<file path="config.mk">
export PLATFORM = ihp-sg13g2
export DESIGN_NAME = mem_arbiter
export DESIGN_NICKNAME = d
export VERILOG_FILES = /design/src/rtl/mem_pkg.sv /design/src/rtl/rr_picker.sv /design/src/rtl/mem_arbiter.sv
export SDC_FILE = /design/constraint.sdc
export NUM_CORES = 1
export LEC_CHECK = 0
export BUFFER_PORTS_ARGS = -buffer_cell sg13g2_buf_2
export CORE_AREA = 20 20 544 547
export CTS_BUF_LIST = sg13g2_buf_16
export CTS_CLUSTER_DIAMETER = 60
export DETAILED_ROUTE_END_ITERATION = 12
export DIE_AREA = 0 0 564 567
export GPL_TIMING_DRIVEN = 1
export MAX_ROUTING_LAYER = Metal4
export SLEW_MARGIN = 20
export SYNTH_ARGS = -nofsm -noshare
export SYNTH_HDL_FRONTEND = slang
export SYNTH_SLANG_ARGS = --single-unit
</file>
<file path="constraint.sdc">
create_clock -name clk_i -period 1 [get_ports clk_i]
set_input_delay 0.05 -clock clk_i [delete_from_list [all_inputs] [get_ports clk_i]]
set_output_delay 0.05 -clock clk_i [all_outputs]
set_load 0.02 [all_outputs]
</file>
<file path="src/rtl/mem_pkg.sv">
// Shared widths and arbiter state encoding for the cache/memory block interface.
package mem_pkg;
    localparam int C_BLOCK_SIZE = 2;
    localparam int C_LINE_SIZE  = 64;
    localparam int ADDRESS_SIZE = 32;
    localparam int BLK_W        = (2**C_BLOCK_SIZE) * C_LINE_SIZE;
    localparam int BADDR_W      = ADDRESS_SIZE - C_BLOCK_SIZE - 2;

    typedef enum logic [1:0] {
        IDLE  = 2'd0,
        OWN0  = 2'd1,
        OWN1  = 2'd2,
        DRAIN = 2'd3
    } arb_state_t;
endpackage

</file>
<file path="src/rtl/rr_picker.sv">
// Two-request round-robin pick, purely combinational; rr breaks ties.
// No state and no backpressure; the caller decides when to take the grant.
module rr_picker (
    input  logic req0,
    input  logic req1,
    input  logic rr,
    output logic gnt_vld,
    output logic gnt
);
    assign gnt_vld = req0 | req1;
    assign gnt     = (req0 & req1) ? rr : req1;
endmodule

</file>
<file path="src/rtl/mem_arbiter.sv">
// Shares one block memory between two caches; grant registered one edge after request, done/busywait combinational.
// Non-owners are held in busywait; a writeback followed by its refill read stays with the same owner.
module mem_arbiter
    import mem_pkg::*;
#(
    parameter  int c_block_size = C_BLOCK_SIZE,
    parameter  int c_line_size  = C_LINE_SIZE,
    parameter  int address_size = ADDRESS_SIZE,
    localparam int blk_w        = (2**c_block_size) * c_line_size,
    localparam int baddr_w      = address_size - c_block_size - 2
) (
    input  logic               clk_i,
    input  logic               reset_i,
    input  logic               r0_read_i,
    input  logic               r1_read_i,
    input  logic               r0_wr_i,
    input  logic               r1_wr_i,
    input  logic [baddr_w-1:0] r0_address_i,
    input  logic [baddr_w-1:0] r1_address_i,
    input  logic [blk_w-1:0]   r0_write_data_i,
    input  logic [blk_w-1:0]   r1_write_data_i,
    output logic               r0_busywait_o,
    output logic               r1_busywait_o,
    output logic [blk_w-1:0]   r0_read_data_o,
    output logic [blk_w-1:0]   r1_read_data_o,
    output logic               r0_read_done_o,
    output logic               r1_read_done_o,
    output logic               r0_write_done_o,
    output logic               r1_write_done_o,
    output logic               m_read_o,
    output logic               m_wr_o,
    output logic [baddr_w-1:0] m_address_o,
    output logic [blk_w-1:0]   m_write_data_o,
    input  logic               m_busywait_i,
    input  logic               m_read_done_i,
    input  logic               m_write_done_i,
    input  logic [blk_w-1:0]   m_read_data_i
);
    arb_state_t state;
    logic       rr;
    logic       lock;

    logic req0, req1;
    logic own0, own1;
    logic pick_vld, pick;
    logic cur_k, cur_req, cur_rd;
    logic done_any;

    assign req0     = r0_read_i | r0_wr_i;
    assign req1     = r1_read_i | r1_wr_i;
    assign own0     = (state == OWN0);
    assign own1     = (state == OWN1);
    assign cur_k    = own1;
    assign cur_req  = own1 ? req1 : req0;
    assign cur_rd   = own1 ? r1_read_i : r0_read_i;
    assign done_any = m_read_done_i | m_write_done_i;

    rr_picker u_pick (
        .req0    (req0),
        .req1    (req1),
        .rr      (rr),
        .gnt_vld (pick_vld),
        .gnt     (pick)
    );

    // Mirror the owner only while it still requests; a dropped request zeroes the port at once.
    always_comb begin
        m_read_o       = 1'b0;
        m_wr_o         = 1'b0;
        m_address_o    = '0;
        m_write_data_o = '0;
        if (own0 && req0) begin
            m_wr_o         = r0_wr_i;
            m_read_o       = r0_read_i & ~r0_wr_i;
            m_address_o    = r0_address_i;
            m_write_data_o = r0_write_data_i;
        end else if (own1 && req1) begin
            m_wr_o         = r1_wr_i;
            m_read_o       = r1_read_i & ~r1_wr_i;
            m_address_o    = r1_address_i;
            m_write_data_o = r1_write_data_i;
        end
    end

    assign r0_read_done_o  = own0 & m_read_done_i;
    assign r1_read_done_o  = own1 & m_read_done_i;
    assign r0_write_done_o = own0 & m_write_done_i;
    assign r1_write_done_o = own1 & m_write_done_i;
    assign r0_busywait_o   = req0 & ~(own0 & done_any);
    assign r1_busywait_o   = req1 & ~(own1 & done_any);
    assign r0_read_data_o  = m_read_data_i;
    assign r1_read_data_o  = m_read_data_i;

    always_ff @(posedge clk_i) begin
        if (reset_i) begin
            state <= IDLE;
            rr    <= 1'b0;
            lock  <= 1'b0;
        end else begin
            case (state)
                IDLE: begin
                    lock <= 1'b0;
                    if (pick_vld) state <= pick ? OWN1 : OWN0;
                end
                OWN0, OWN1: begin
                    if (m_read_done_i) begin
                        state <= IDLE;
                        rr    <= ~cur_k;
                        lock  <= 1'b0;
                    end else if (m_write_done_i) begin
                        lock <= 1'b1;
                    end else if (lock) begin
                        // Only an immediate refill read keeps the grant after a writeback.
                        lock <= 1'b0;
                        if (!cur_rd) begin
                            state <= IDLE;
                            rr    <= ~cur_k;
                        end
                    end else if (!cur_req) begin
                        state <= m_busywait_i ? DRAIN : IDLE;
                    end
                end
                DRAIN: begin
                    if (!m_busywait_i) state <= IDLE;
                end
                default: state <= IDLE;
            endcase
        end
    end
endmodule

</file>
=== Word level (Yosys, flattened, before mapping) ===
Cells that the tools add are included.

* Flip-flop bits (word level): 4
* Bits in latches: 0
* Bits in writable memories: 0
* Bits in read-only memories: 0
* Bits of input ports: 833
* Word-level logic and storage cells: 69
* Memories: 0

* $add $sub $neg: 0
* Multiply operators: 0
* Divide/modulo/power cells: 0
* $lt $le $gt $ge: 0
* Eq/ne operators: 10
* Shifts and indexed selects: 0
* Multiplexer cells: 28
* Bitwise operators: 20
* Reductions and logical operators: 8

{| class="wikitable"
|+ Operators by type and width
! operator !! number
|-
| 256-bit 2-to-1 mux || 2
|-
| 28-bit 2-to-1 mux || 2
|-
| 2-bit 2-to-1 mux || 9
|-
| 1-bit 2-to-1 mux || 13
|-
| 1-bit bitwise AND || 11
|-
| 2-bit inequality test, second input constant || 4
|-
| 4-bit inequality test, second input constant || 2
|-
| 2-bit one-hot mux with 3 select lines || 1
|-
| 1-bit inverter || 5
|-
| 5-bit AND reduction || 1
|-
| 2-bit == test, second input constant || 2
|-
| 1-bit OR || 4
|-
| 4-bit AND reduction || 1
|-
| 2-bit nonzero test || 2
|-
| 3-bit inequality test, second input constant || 1
|-
| 2-bit by 1-bit == test with 1-bit output, second input constant || 1
|-
| 1-bit logical AND || 2
|-
| 2-bit logical NOT || 1
|-
| 1-bit one-hot mux with 2 select lines || 1
|-
| 2-bit OR reduction || 1
|}

=== Logic depth before layout (Yosys ltp) ===
Gate-level depths: netlist (run 1).

* Depth in word-level cells: 7
* Gate-level depth with buffers: 8
* Mapped depth without buffers: 5

=== Modules after synthesis ===
Synthesis (run 1) repeated with hierarchy kept, for this count alone.

* Cells, all modules: 1,211
* Area, all modules: 9,783.3 um^2

{| class="wikitable"
|+ By module, submodules not included
! module !! times used !! cells an instance !! area each (um^2) !! sequential area each (um^2)
|-
| mem_arbiter || 1 || 1,208 || 9,756.1 || 196.0
|-
| rr_picker || 1 || 3 || 27.2 || 0.0
|}

=== Worst setup path before layout (run 1) ===
Ideal clock, no wire load.

* Path type: register -> output
* From: register state[1]
* To: output port m_write_data_o[100]
* Arrival: 0.977 ns
* Required time: 0.950 ns
* Setup slack: -0.027 ns
* Cell stages (with the launch flop): 9
* Path buffers: 4
* Cell sequence: dfrbpq_1 > buf_16 > nor2b_2 > and2_1 > buf_8 > buf_16 > buf_16 > a22oi_1 > inv_1

* Longest elaborated chain between the ends: 4

{| class="wikitable"
|+ Ends and longest elaborated chain
! item !! RTL line !! text
|-
| start: declaration || mem_arbiter.sv:39 || <nowiki>arb_state_t state;</nowiki>
|-
| start signal: assignment || mem_arbiter.sv:103 || <nowiki>if (pick_vld) state <= pick ? OWN1 : OWN0;</nowiki>
|-
| start signal: assignment || mem_arbiter.sv:120 || <nowiki>state <= m_busywait_i ? DRAIN : IDLE;</nowiki>
|-
| 2-bit == test || mem_arbiter.sv:52 || <nowiki>assign own1 = (state == OWN1);</nowiki>
|-
| 1-bit logical AND || mem_arbiter.sv:77 || <nowiki>end else if (own1 && req1) begin</nowiki>
|-
| 256-bit 2-to-1 mux || mem_arbiter.sv:77 ||
|-
| 256-bit 2-to-1 mux * || mem_arbiter.sv:72 || <nowiki>if (own0 && req0) begin</nowiki>
|-
| end: declaration || mem_arbiter.sv:33 || <nowiki>output logic [blk_w-1:0] m_write_data_o,</nowiki>
|}

Mark *: on every way between the ends. The rest lies on a longest branch, timed or not.

=== Worst setup path in the final report (run 1) ===
* From: register state[1]
* To: output port m_address_o[1]

* Longest elaborated chain between the ends: 4

{| class="wikitable"
|+ Ends and longest elaborated chain
! item !! RTL line !! text
|-
| 2-bit == test || mem_arbiter.sv:52 ||
|-
| 1-bit logical AND || mem_arbiter.sv:77 ||
|-
| 28-bit 2-to-1 mux || mem_arbiter.sv:77 ||
|-
| 28-bit 2-to-1 mux * || mem_arbiter.sv:72 ||
|-
| end: declaration || mem_arbiter.sv:32 || <nowiki>output logic [baddr_w-1:0] m_address_o,</nowiki>
|}

Marked as above.

==> impl_metrics.py, run 1 <==
metrics = {
    "outcome": {
        "status": "complete, but fails checks",
        "failed_checks": "fanout limit, setup timing",
    },
    "routing": {
        "dr.first_iter.drc_count": 810,
        "dr_total_vias": 11200,
        "drcViolationCount": 0,
        "route.metal3.wl_um": 132000,
        "routed_via_density": 6.13,
        "routed_wl_um": 257000,
        "first_pass_iters": 4,
        "top_layer_used": "Metal4",
        "ant_nets": 0,
        "metal4WireLength_um": 11000,
        "routedWlPerCell_um": 140,
        "wl_metal2_um": 114000,
    },
    "setup_path": {
        "cp_max_fo": 11,
        "crit_end": "m_address_o[1]",
        "max_stage_delay_ps": 190,
        "crit_path_frequent_cell": "buf_16",
        "r2r_cells": 12,
        "cp_cell_sequence": "nor2b_2 -> and2_2 -> buf_16 -> buf_8 -> buf_16 -> buf_16 -> buf_16 -> buf_1 -> a22oi_1 -> inv_1 -> buf_2",
        "reg2reg_setup_slack_ps": -260,
        "worst-setup-path-type": "flop to primary output",
        "timing.rr.end": "state[0]",
        "worstPathRequired_ps": 950,
        "r2r_start": "state[0]",
        "critPathCaptureType": "primary output",
        "startpoint": "state[1]",
        "slowest_stage": "dfrbpq_2",
        "crit_arrival_ps": 1260,
        "startpoint_type": "flop",
    },
    "final_layout": {
        "final_layout_size_suffix_gt1_frac": 0.620,
        "area_growth_pct": 91.0,
        "nets": 2519,
        "final_area_um2": 21300,
        "fillers": 20900,
        "finalCoreUtilization": 0.0779,
    },
    "grt": {
        "antenna_found_initial": 164,
        "grt_pass1_vias": 10900,
        "grt.total_usage": 0.136,
        "grt_pass1_wl_um": 283000,
        "gr-total-overflow": 0,
        "grt_max_degree": 9,
    },
    "clocking": {
        "cts_buffers": 3,
        "hold_buffers": 0,
        "clk_pin_slew_ps": 20,
        "clock_path_buffers": 2,
        "cts_tree": "built",
        "clkSinkCount": 4,
        "htreeDepth": 1,
        "insertion_delay_ps": 120,
        "cts_root_buf": "buf_16",
    },
    "timing": {
        "finClkSkew_ps": 0.738,
        "hold-worst-slack_ps": 85.0,
        "rsz0062_at_grt": "yes",
        "slew_headroom": 0.901,
        "slew_viol_final": 0,
        "period_needed_ps": 1310,
        "timing.fmax_mhz": 765,
        "tightest_slew_ps": 248,
        "layout_setup_ws_ps": -307,
        "post-route-period-util": 1.31,
        "finalSetupTns_ps": -62150,
        "setup_viol": 291,
        "finalHoldViolCount": 0,
        "drv_fanout": 1,
    },
    "power_and_ir_drop": {
        "p_leak_uw": 15.9,
        "power.total_uw": 20400,
        "ir_worst_vdd_mv": 22.5,
        "power_density_nw_per_um2": 960,
    },
    "placement": {
        "gp_congestion": 0.925,
        "port_buffers": 868,
        "placed_area_um2": 15400,
        "place_hpwl_um": 246000,
    },
    "die": {
        "coreArea_um2": 273000,
        "start_util": 0.0408,
        "die_area_um2": 320000,
        "tap_cells": 0,
        "fp.dieW_um": 564,
        "die_h_um": 567,
        "pin_count": 1637,
        "placementRows": 138,
    },
    "yosys": {
        "netlist_area_um2": 11100,
        "synth_top_area_cell": "buf_1",
        "seq_area_frac_synth": 0.0176,
        "yosysTopAreaCellShare": 0.334,
        "ys_top_cells_by_count": "buf_1 (512), inv_1 (291), a22oi_1 (288)",
        "ys_ff_latch": 4,
        "synth_ff_type": "dfrbpq_1",
        "yosysMostFrequentCell": "buf_1",
        "synth_area_leaders": "buf_1 (33%), a22oi_1 (28%), inv_1 (14%)",
        "yosysWarnings": 1,
        "postSynthAreaPerCell_um2": 9.17,
        "synthesis.instances": 1216,
        "synth_cell_types": 27,
    },
    "hold_path": {
        "hold_path.class": "input pin to flop",
    },
    "job": {
        "maxCapViolations": 0,
    },
}
[logic make-up after synthesis]
group / Yosys count / share of synthesized area
AND/OR/NAND/NOR: 31 / 0.0267
XOR/XNOR: 1 / 0.00130
AO/OA/AOI/OAI: 307 / 0.297
other: 1 / 0.000652
flip-flops: 4 / 0.0176
multiplexers: 1 / 0.00163
buffers and inverters: 871 / 0.655
[critical path, delay by kind of cell (launching register included)]
family | cells | cell delay, ps
AO/OA/AOI/OAI | 1 | 70
buffers and inverters | 8 | 610
flip-flops | 1 | 190
AND/OR/NAND/NOR | 2 | 250
[report_power, final]
part | internal, uW | switching [uW] | total [uW]
Sequential | 297 | 26.2 | 323
Clock | 438 | 94.8 | 548
Combinational | 10500 | 9080 | 19600
[flip-flops by register name, summed over array words and instances (netlist names)]
register,cells
rr,1
lock,1
state,2
[worst min path at each step]
stage                       start             endpoint  slack (ps)  depth (start not counted)
4_1_cts                   reset_i             state[1]          70                          2
5_1_grt                   reset_i             state[0]          80                          2
3_3_place_gp   m_read_data_i[103]  r0_read_data_o[103]         100                          0
2_1_floorplan             reset_i             state[1]         100                          1
6_report                  reset_i             state[1]          80                          2
3_5_place_dp   m_read_data_i[103]  r0_read_data_o[103]         100                          0
[per-stage QoR]
stage | setup WS (ps) | cells
after floorplan | 9.58 | 1219
after global placement | -285 | 1644
after detailed placement | -361 | 1645
after CTS | -342 | 1666
after global routing | -434 | 1828
final | -307 | 1834
[final cells by class]
type                       count  area (um2)  area share
clock buffer                   3         136     0.00639
tie                            4        29.0     0.00136
timing repair buffer        1042       14800       0.696
multi-input combinational    340        3660       0.172
antenna                      149         811      0.0381
clock inverter                 1        5.44    0.000256
inverter                     291        1630      0.0768
sequential                     4         200     0.00937
[routing by layer]
metal / vias to the layer above / track usage
Metal1: 4495 / -
Metal2: 6073 / 0.197
Metal3: 671 / 0.185
Metal4: 0 / 0.0139
Metal5: - / -
[repair_timing]
action                     CTS  global route
pin swaps                   80            81
gates resized for setup    378           118
setup buffers               21            20
setup endpoints to repair  289           291
gates cloned                 0             0
[cell usage in the layout, fill, tap and decap left out, types with 3 or more instances in the layout]
cell,n
buf_16,57
inv_1,264
and2_2,3
buf_4,40
and2_1,3
buf_2,687
buf_8,224
buf_1,37
tiehi,4
inv_2,28
nand2b_1,3
o21ai_1,8
nor2_1,4
a21oi_1,8
antennanp,149
or2_1,4
a22oi_1,288
Power figures use the tool's default switching activity.
==> run 2: changes to the inputs <==
- CORE_AREA: 20 20 544 547 -> 20 20 533 536
- DIE_AREA: 0 0 564 567 -> 0 0 553 556
- SYNTH_HIERARCHICAL: default -> 1
==> impl_metrics.py, run 2 <==
metrics = {
    "final_layout": {
        "area_growth_pct": 115,
        "multi_input_area_um2": 3630,
        "regMostFlops": "state",
        "fin_cells": 1800,
        "nets": 2540,
        "seq_area_um2": 200,
        "reg_top3": "state: 2 flops, lock: 1 flops, rr: 1 flops",
        "mostFrequentLayoutCell": "buf_2",
        "fillers": 20000,
        "largest_reg_flops": 2,
        "final_layout_size_suffix_gt1_frac": 0.757,
        "final_cell_mix": "buf_2 (748), a22oi_1 (286), inv_2 (256), buf_8 (166), buf_16 (65)",
        "finalCoreUtilization": 0.0806,
    },
    "timing": {
        "finClkSkew_ps": 0.883,
        "finalSetupTns_ps": -69200,
        "layout_setup_ws_ps": -367,
        "timing.fmax_mhz": 732,
        "finalHoldViolCount": 0,
        "setup_viol": 288,
        "slew_headroom": 0.865,
        "post-route-period-util": 1.37,
        "rsz0062_at_grt": "yes",
        "drv_fanout": 0,
        "tightest_slew_ps": 339,
        "hold-worst-slack_ps": 100,
        "period_needed_ps": 1370,
        "slew_viol_final": 0,
    },
    "placement": {
        "port_buffers": 868,
        "place_hpwl_um": 217000,
        "dp_cells": 1670,
        "gp_congestion": 0.916,
    },
    "clocking": {
        "hold_buffers": 0,
        "clock_path_buffers": 2,
        "cts_buffers": 3,
        "cts_root_buf": "buf_16",
        "cts_tree": "built",
        "insertion_delay_ps": 120,
        "clk_pin_slew_ps": 20,
        "clkSinkCount": 4,
        "htreeDepth": 1,
    },
    "die": {
        "fp.dieW_um": 553,
        "die_h_um": 556,
        "pin_count": 1637,
        "coreArea_um2": 262000,
        "placementRows": 135,
        "tap_cells": 0,
        "die_area_um2": 307000,
        "start_util": 0.0374,
    },
    "power_and_ir_drop": {
        "p_leak_uw": 15.2,
        "ir_worst_vdd_mv": 22.1,
        "power_density_nw_per_um2": 960,
        "power.total_uw": 20200,
    },
    "yosys": {
        "seq_area_frac_synth": 0.0200,
        "ys_ff_latch": 4,
        "synthesis.instances": 1211,
        "netlist_area_um2": 9790,
        "yosysWarnings": 4,
        "synth_top_area_cell": "buf_1",
        "postSynthAreaPerCell_um2": 8.09,
        "yosysTopAreaCellShare": 0.382,
        "synth_cell_types": 22,
        "yosysMostFrequentCell": "buf_1",
        "ys_area_um2": 9780,
        "ys_top_cells_by_count": "buf_1 (515), inv_1 (290), a22oi_1 (286)",
        "synth_area_leaders": "buf_1 (38%), a22oi_1 (32%), inv_1 (16%)",
        "synth_ff_type": "dfrbpq_1",
    },
    "setup_path": {
        "critPathCaptureType": "primary output",
        "startpoint_type": "flop",
        "worst-setup-path-type": "flop to primary output",
        "worstPathRequired_ps": 950,
        "slowest_stage": "dfrbpq_2",
        "cp_max_fo": 6,
        "crit_path_frequent_cell": "buf_16",
        "crit_arrival_ps": 1320,
        "cp_cell_sequence": "nor2b_2 -> and2_2 -> buf_16 -> buf_1 -> buf_16 -> buf_8 -> buf_16 -> buf_2 -> a22oi_1 -> inv_1 -> buf_2",
        "max_stage_delay_ps": 180,
    },
    "grt": {
        "grt.total_usage": 0.126,
        "gr-total-overflow": 0,
        "grt_max_degree": 9,
        "antenna_found_initial": 95,
        "grt_pass1_wl_um": 258000,
        "grt_pass1_vias": 11000,
    },
    "routing": {
        "metal4WireLength_um": 24900,
        "dr_total_vias": 11900,
        "first_pass_iters": 8,
        "wl_metal2_um": 87700,
        "routedWlPerCell_um": 129,
        "dr.first_iter.drc_count": 1289,
        "route.metal3.wl_um": 119000,
        "ant_nets": 0,
        "routed_via_density": 6.59,
        "drcViolationCount": 0,
        "routed_wl_um": 231000,
    },
    "outcome": {
        "failed_checks": "setup timing",
        "status": "complete, but fails checks",
    },
    "hold_path": {
        "hold_path.class": "input pin to primary output",
    },
    "job": {
        "maxCapViolations": 0,
    },
}
run 2: changes by cell type after synthesis, sizes merged, moves of 3 or more:
cell	previous run	this run
a21oi	10	5
mux2	1	4
nor2	4	7
o21ai	8	5
run 2: cells by family (layout without fill, tap and decap cells):
| kind of cell | count (synthesis) | count (layout) | share of synthesized area |
|---|---|---|---|
| compound gates | 298 | 298 | 0.329 |
| xor+xnor | 1 | 1 | 0.00148 |
| buf+inv | 869 | 1360 | 0.609 |
| flops | 4 | 4 | 0.0200 |
| mux | 4 | 4 | 0.00742 |
| other cells | 1 | 99 | 0.000742 |
| simple gates | 34 | 34 | 0.0317 |
run 2: worst max-delay path: cells and delay by family (launching register included):
kind / cells / cell delay [ps]
AOI/OAI and AO/OA: 1 / 110
buffers and inverters: 8 / 660
DFF: 1 / 180
and+or+nand+nor: 2 / 230
run 2: layer usage:
metal	share of wire	vias up	GRT usage
Metal5	0	-	-
Metal1	-	4460	-
Metal2	0.38	6271	0.161
Metal3	0.51	1126	0.168
Metal4	0.11	0	0.0401
run 2: path summary, 6_finish.rpt:
kind	from	endpoint	slack, ps	depth (start not counted)
worst max register to register	state[1]	state[1]	-300	9
worst min register to register	rr	rr	310	2
worst max-delay path	state[1]	m_write_data_o[8]	-370	11
worst min-delay path	m_read_data_i[153]	r0_read_data_o[153]	100	0
run 2: through the flow:
stage	setup slack, ps	area, um2
final	-367	21100
after global routing	-470	21100
after global placement	-416	16100
after floorplan	-129	10300
after detailed placement	-376	16100
after CTS	-403	19000
run 2: report_power, final:
part / switching (uW) / internal (uW)
Sequential: 23.4 / 293
Combinational: 9600 / 9770
Clock: 96.0 / 435
Total: 9720 / 10500
run 2: layout make-up:
| cell class | count | share of cell area |
|---|---|---|
| diodes | 95 | 0.0245 |
| clock buffers | 3 | 0.00646 |
| repair buffers | 1067 | 0.687 |
| tie cells | 4 | 0.00138 |
| multi-input cells | 337 | 0.172 |
| flip-flops and latches | 4 | 0.00947 |
| inverters | 290 | 0.0985 |
run 2: what timing repair did:
item | in CTS | in global routing
pin swaps | 99 | 79
gates resized for setup | 281 | 143
endpoints found under the setup margin | 286 | 288
setup buffers | 21 | 20
gates cloned | 0 | 0
==> run 3: changes to the inputs <==
- MAX_ROUTING_LAYER: Metal4 -> default
==> impl_metrics.py, run 3 (synthesized netlist as in run 2, its figures left out) <==
metrics = {
    "setup_path": {
        "cp_max_fo": 7,
        "startpoint_type": "flop",
        "crit_arrival_ps": 1310,
        "r2r_start": "state[1]",
        "worst-setup-path-type": "flop to primary output",
        "critPathCaptureType": "primary output",
        "worstPathRequired_ps": 950,
        "startpoint": "state[1]",
    },
    "timing": {
        "finClkSkew_ps": 0.650,
        "drv_fanout": 0,
        "setup_viol": 288,
        "timing.fmax_mhz": 735,
        "layout_setup_ws_ps": -360,
        "post-route-period-util": 1.36,
        "rsz0062_at_grt": "yes",
        "finalSetupTns_ps": -72190,
        "period_needed_ps": 1360,
        "slew_viol_final": 0,
        "finalHoldViolCount": 0,
        "tightest_slew_ps": 356,
        "slew_headroom": 0.858,
    },
    "routing": {
        "routed_via_density": 6.97,
        "dr.first_iter.drc_count": 1479,
        "ant_nets": 0,
        "routed_wl_um": 230000,
        "first_pass_iters": 5,
        "routedWlPerCell_um": 134,
        "dr_total_vias": 12000,
        "drcViolationCount": 0,
    },
    "clocking": {
        "htreeDepth": 1,
        "cts_root_buf": "buf_16",
        "cts_buffers": 3,
        "hold_buffers": 0,
        "insertion_delay_ps": 120,
        "clkSinkCount": 4,
        "cts_tree": "built",
        "clock_path_buffers": 2,
        "clk_pin_slew_ps": 20,
    },
    "die": {
        "pin_count": 1637,
        "fp.dieW_um": 553,
        "die_area_um2": 307000,
        "tap_cells": 0,
        "die_h_um": 556,
        "coreArea_um2": 262000,
        "placementRows": 135,
        "start_util": 0.0374,
    },
    "final_layout": {
        "area_growth_pct": 109,
        "finalCoreUtilization": 0.0784,
        "largest_reg_flops": 2,
        "reg_top3": "state: 2 flops, lock: 1 flops, rr: 1 flops",
        "final_layout_size_suffix_gt1_frac": 0.755,
        "multi_input_area_um2": 3630,
        "regMostFlops": "state",
        "fillers": 20000,
        "nets": 2544,
        "mostFrequentLayoutCell": "buf_2",
        "seq_area_um2": 200,
        "final_cell_mix": "buf_2 (750), a22oi_1 (286), inv_2 (256), buf_8 (164), buf_16 (60)",
    },
    "grt": {
        "antenna_found_initial": 119,
        "grt_max_degree": 9,
        "grt_pass1_vias": 10700,
        "grt.total_usage": 0.0912,
        "grt_pass1_wl_um": 254000,
        "gr-total-overflow": 0,
    },
    "placement": {
        "place_hpwl_um": 217000,
        "pre_cts_ws_ps": -376,
        "gp_congestion": 0.718,
        "port_buffers": 868,
    },
    "outcome": {
        "failed_checks": "setup timing",
        "status": "complete, but fails checks",
    },
    "hold_path": {
        "min_from": "m_read_data_i[153]",
        "hold_path.class": "input pin to primary output",
    },
    "job": {
        "maxCapViolations": 0,
    },
    "power_and_ir_drop": {
        "ir_worst_vdd_mv": 16.8,
        "p_leak_uw": 15.3,
        "power_density_nw_per_um2": 983,
    },
}
==> run 3: cell count changes in the layout (fill, tap and decap cells not counted), sizes merged <==
| cell | previous run | this run |
|---|---|---|
| antennanp | 95 | 17 |
| buf | 1070 | 1074 |
==> run 3: what timing repair did <==
item / in CTS / in global routing
setup endpoints to repair: 286 / 288
gates resized for setup: 281 / 124
setup buffers: 21 / 22
pin swaps: 99 / 76
==> run 3: layout make-up <==
| cell class | instances | area share |
|---|---|---|
| diodes | 17 | 0.00451 |
| repair buffers | 1071 | 0.699 |
| tie cells | 4 | 0.00142 |
| inverters | 290 | 0.101 |
| clock buffers | 3 | 0.00664 |
| flip-flops and latches | 4 | 0.00974 |
| multi-input cells | 337 | 0.177 |
==> run 3: routing by layer <==
layer   vias to the layer above  wire, um  global-route usage
Metal5                        -      3000             0.00129
Metal4                      373     27000              0.0405
Metal3                     1369    115000               0.165
Metal2                     5898     85600               0.160
Metal1                     4393         -                   -
==> run 3: worst paths after layout <==
path | endpoint | slack (ps) | depth (start not counted)
setup / recovery | m_write_data_o[92] | -360 | 10
hold / removal | r0_read_data_o[153] | 100 | 0
setup reg to reg | state[1] | -290 | 9
hold reg to reg | rr | 310 | 2
==> run 3: through the flow <==
step                      total power (uW)  cell area [um2]  cells  hold slack [ps]
final                                20100            20500   1726              100
after global routing                 20800            20500   1720              100
after CTS                            18200            19000   1693              100
after detailed placement             14400            16100   1670              100
after global placement               14400            16100   1669              100
after floorplan                       7310            10300   1214              106
==> run 3: critical path, stage by stage, from the launching register on <==
cell      delay [ps]
dfrbpq_2         180
buf_2             80
nor2b_2           30
and2_2           120
buf_16           100
buf_16            90
buf_16            90
buf_16            70
a22oi_1          210
inv_2             90
buf_8            100
==> run 3: power breakdown <==
part           internal (uW)  switching (uW)
clock                    435            97.1
sequential               293            24.6
combinational           9630            9650
total                  10400            9770
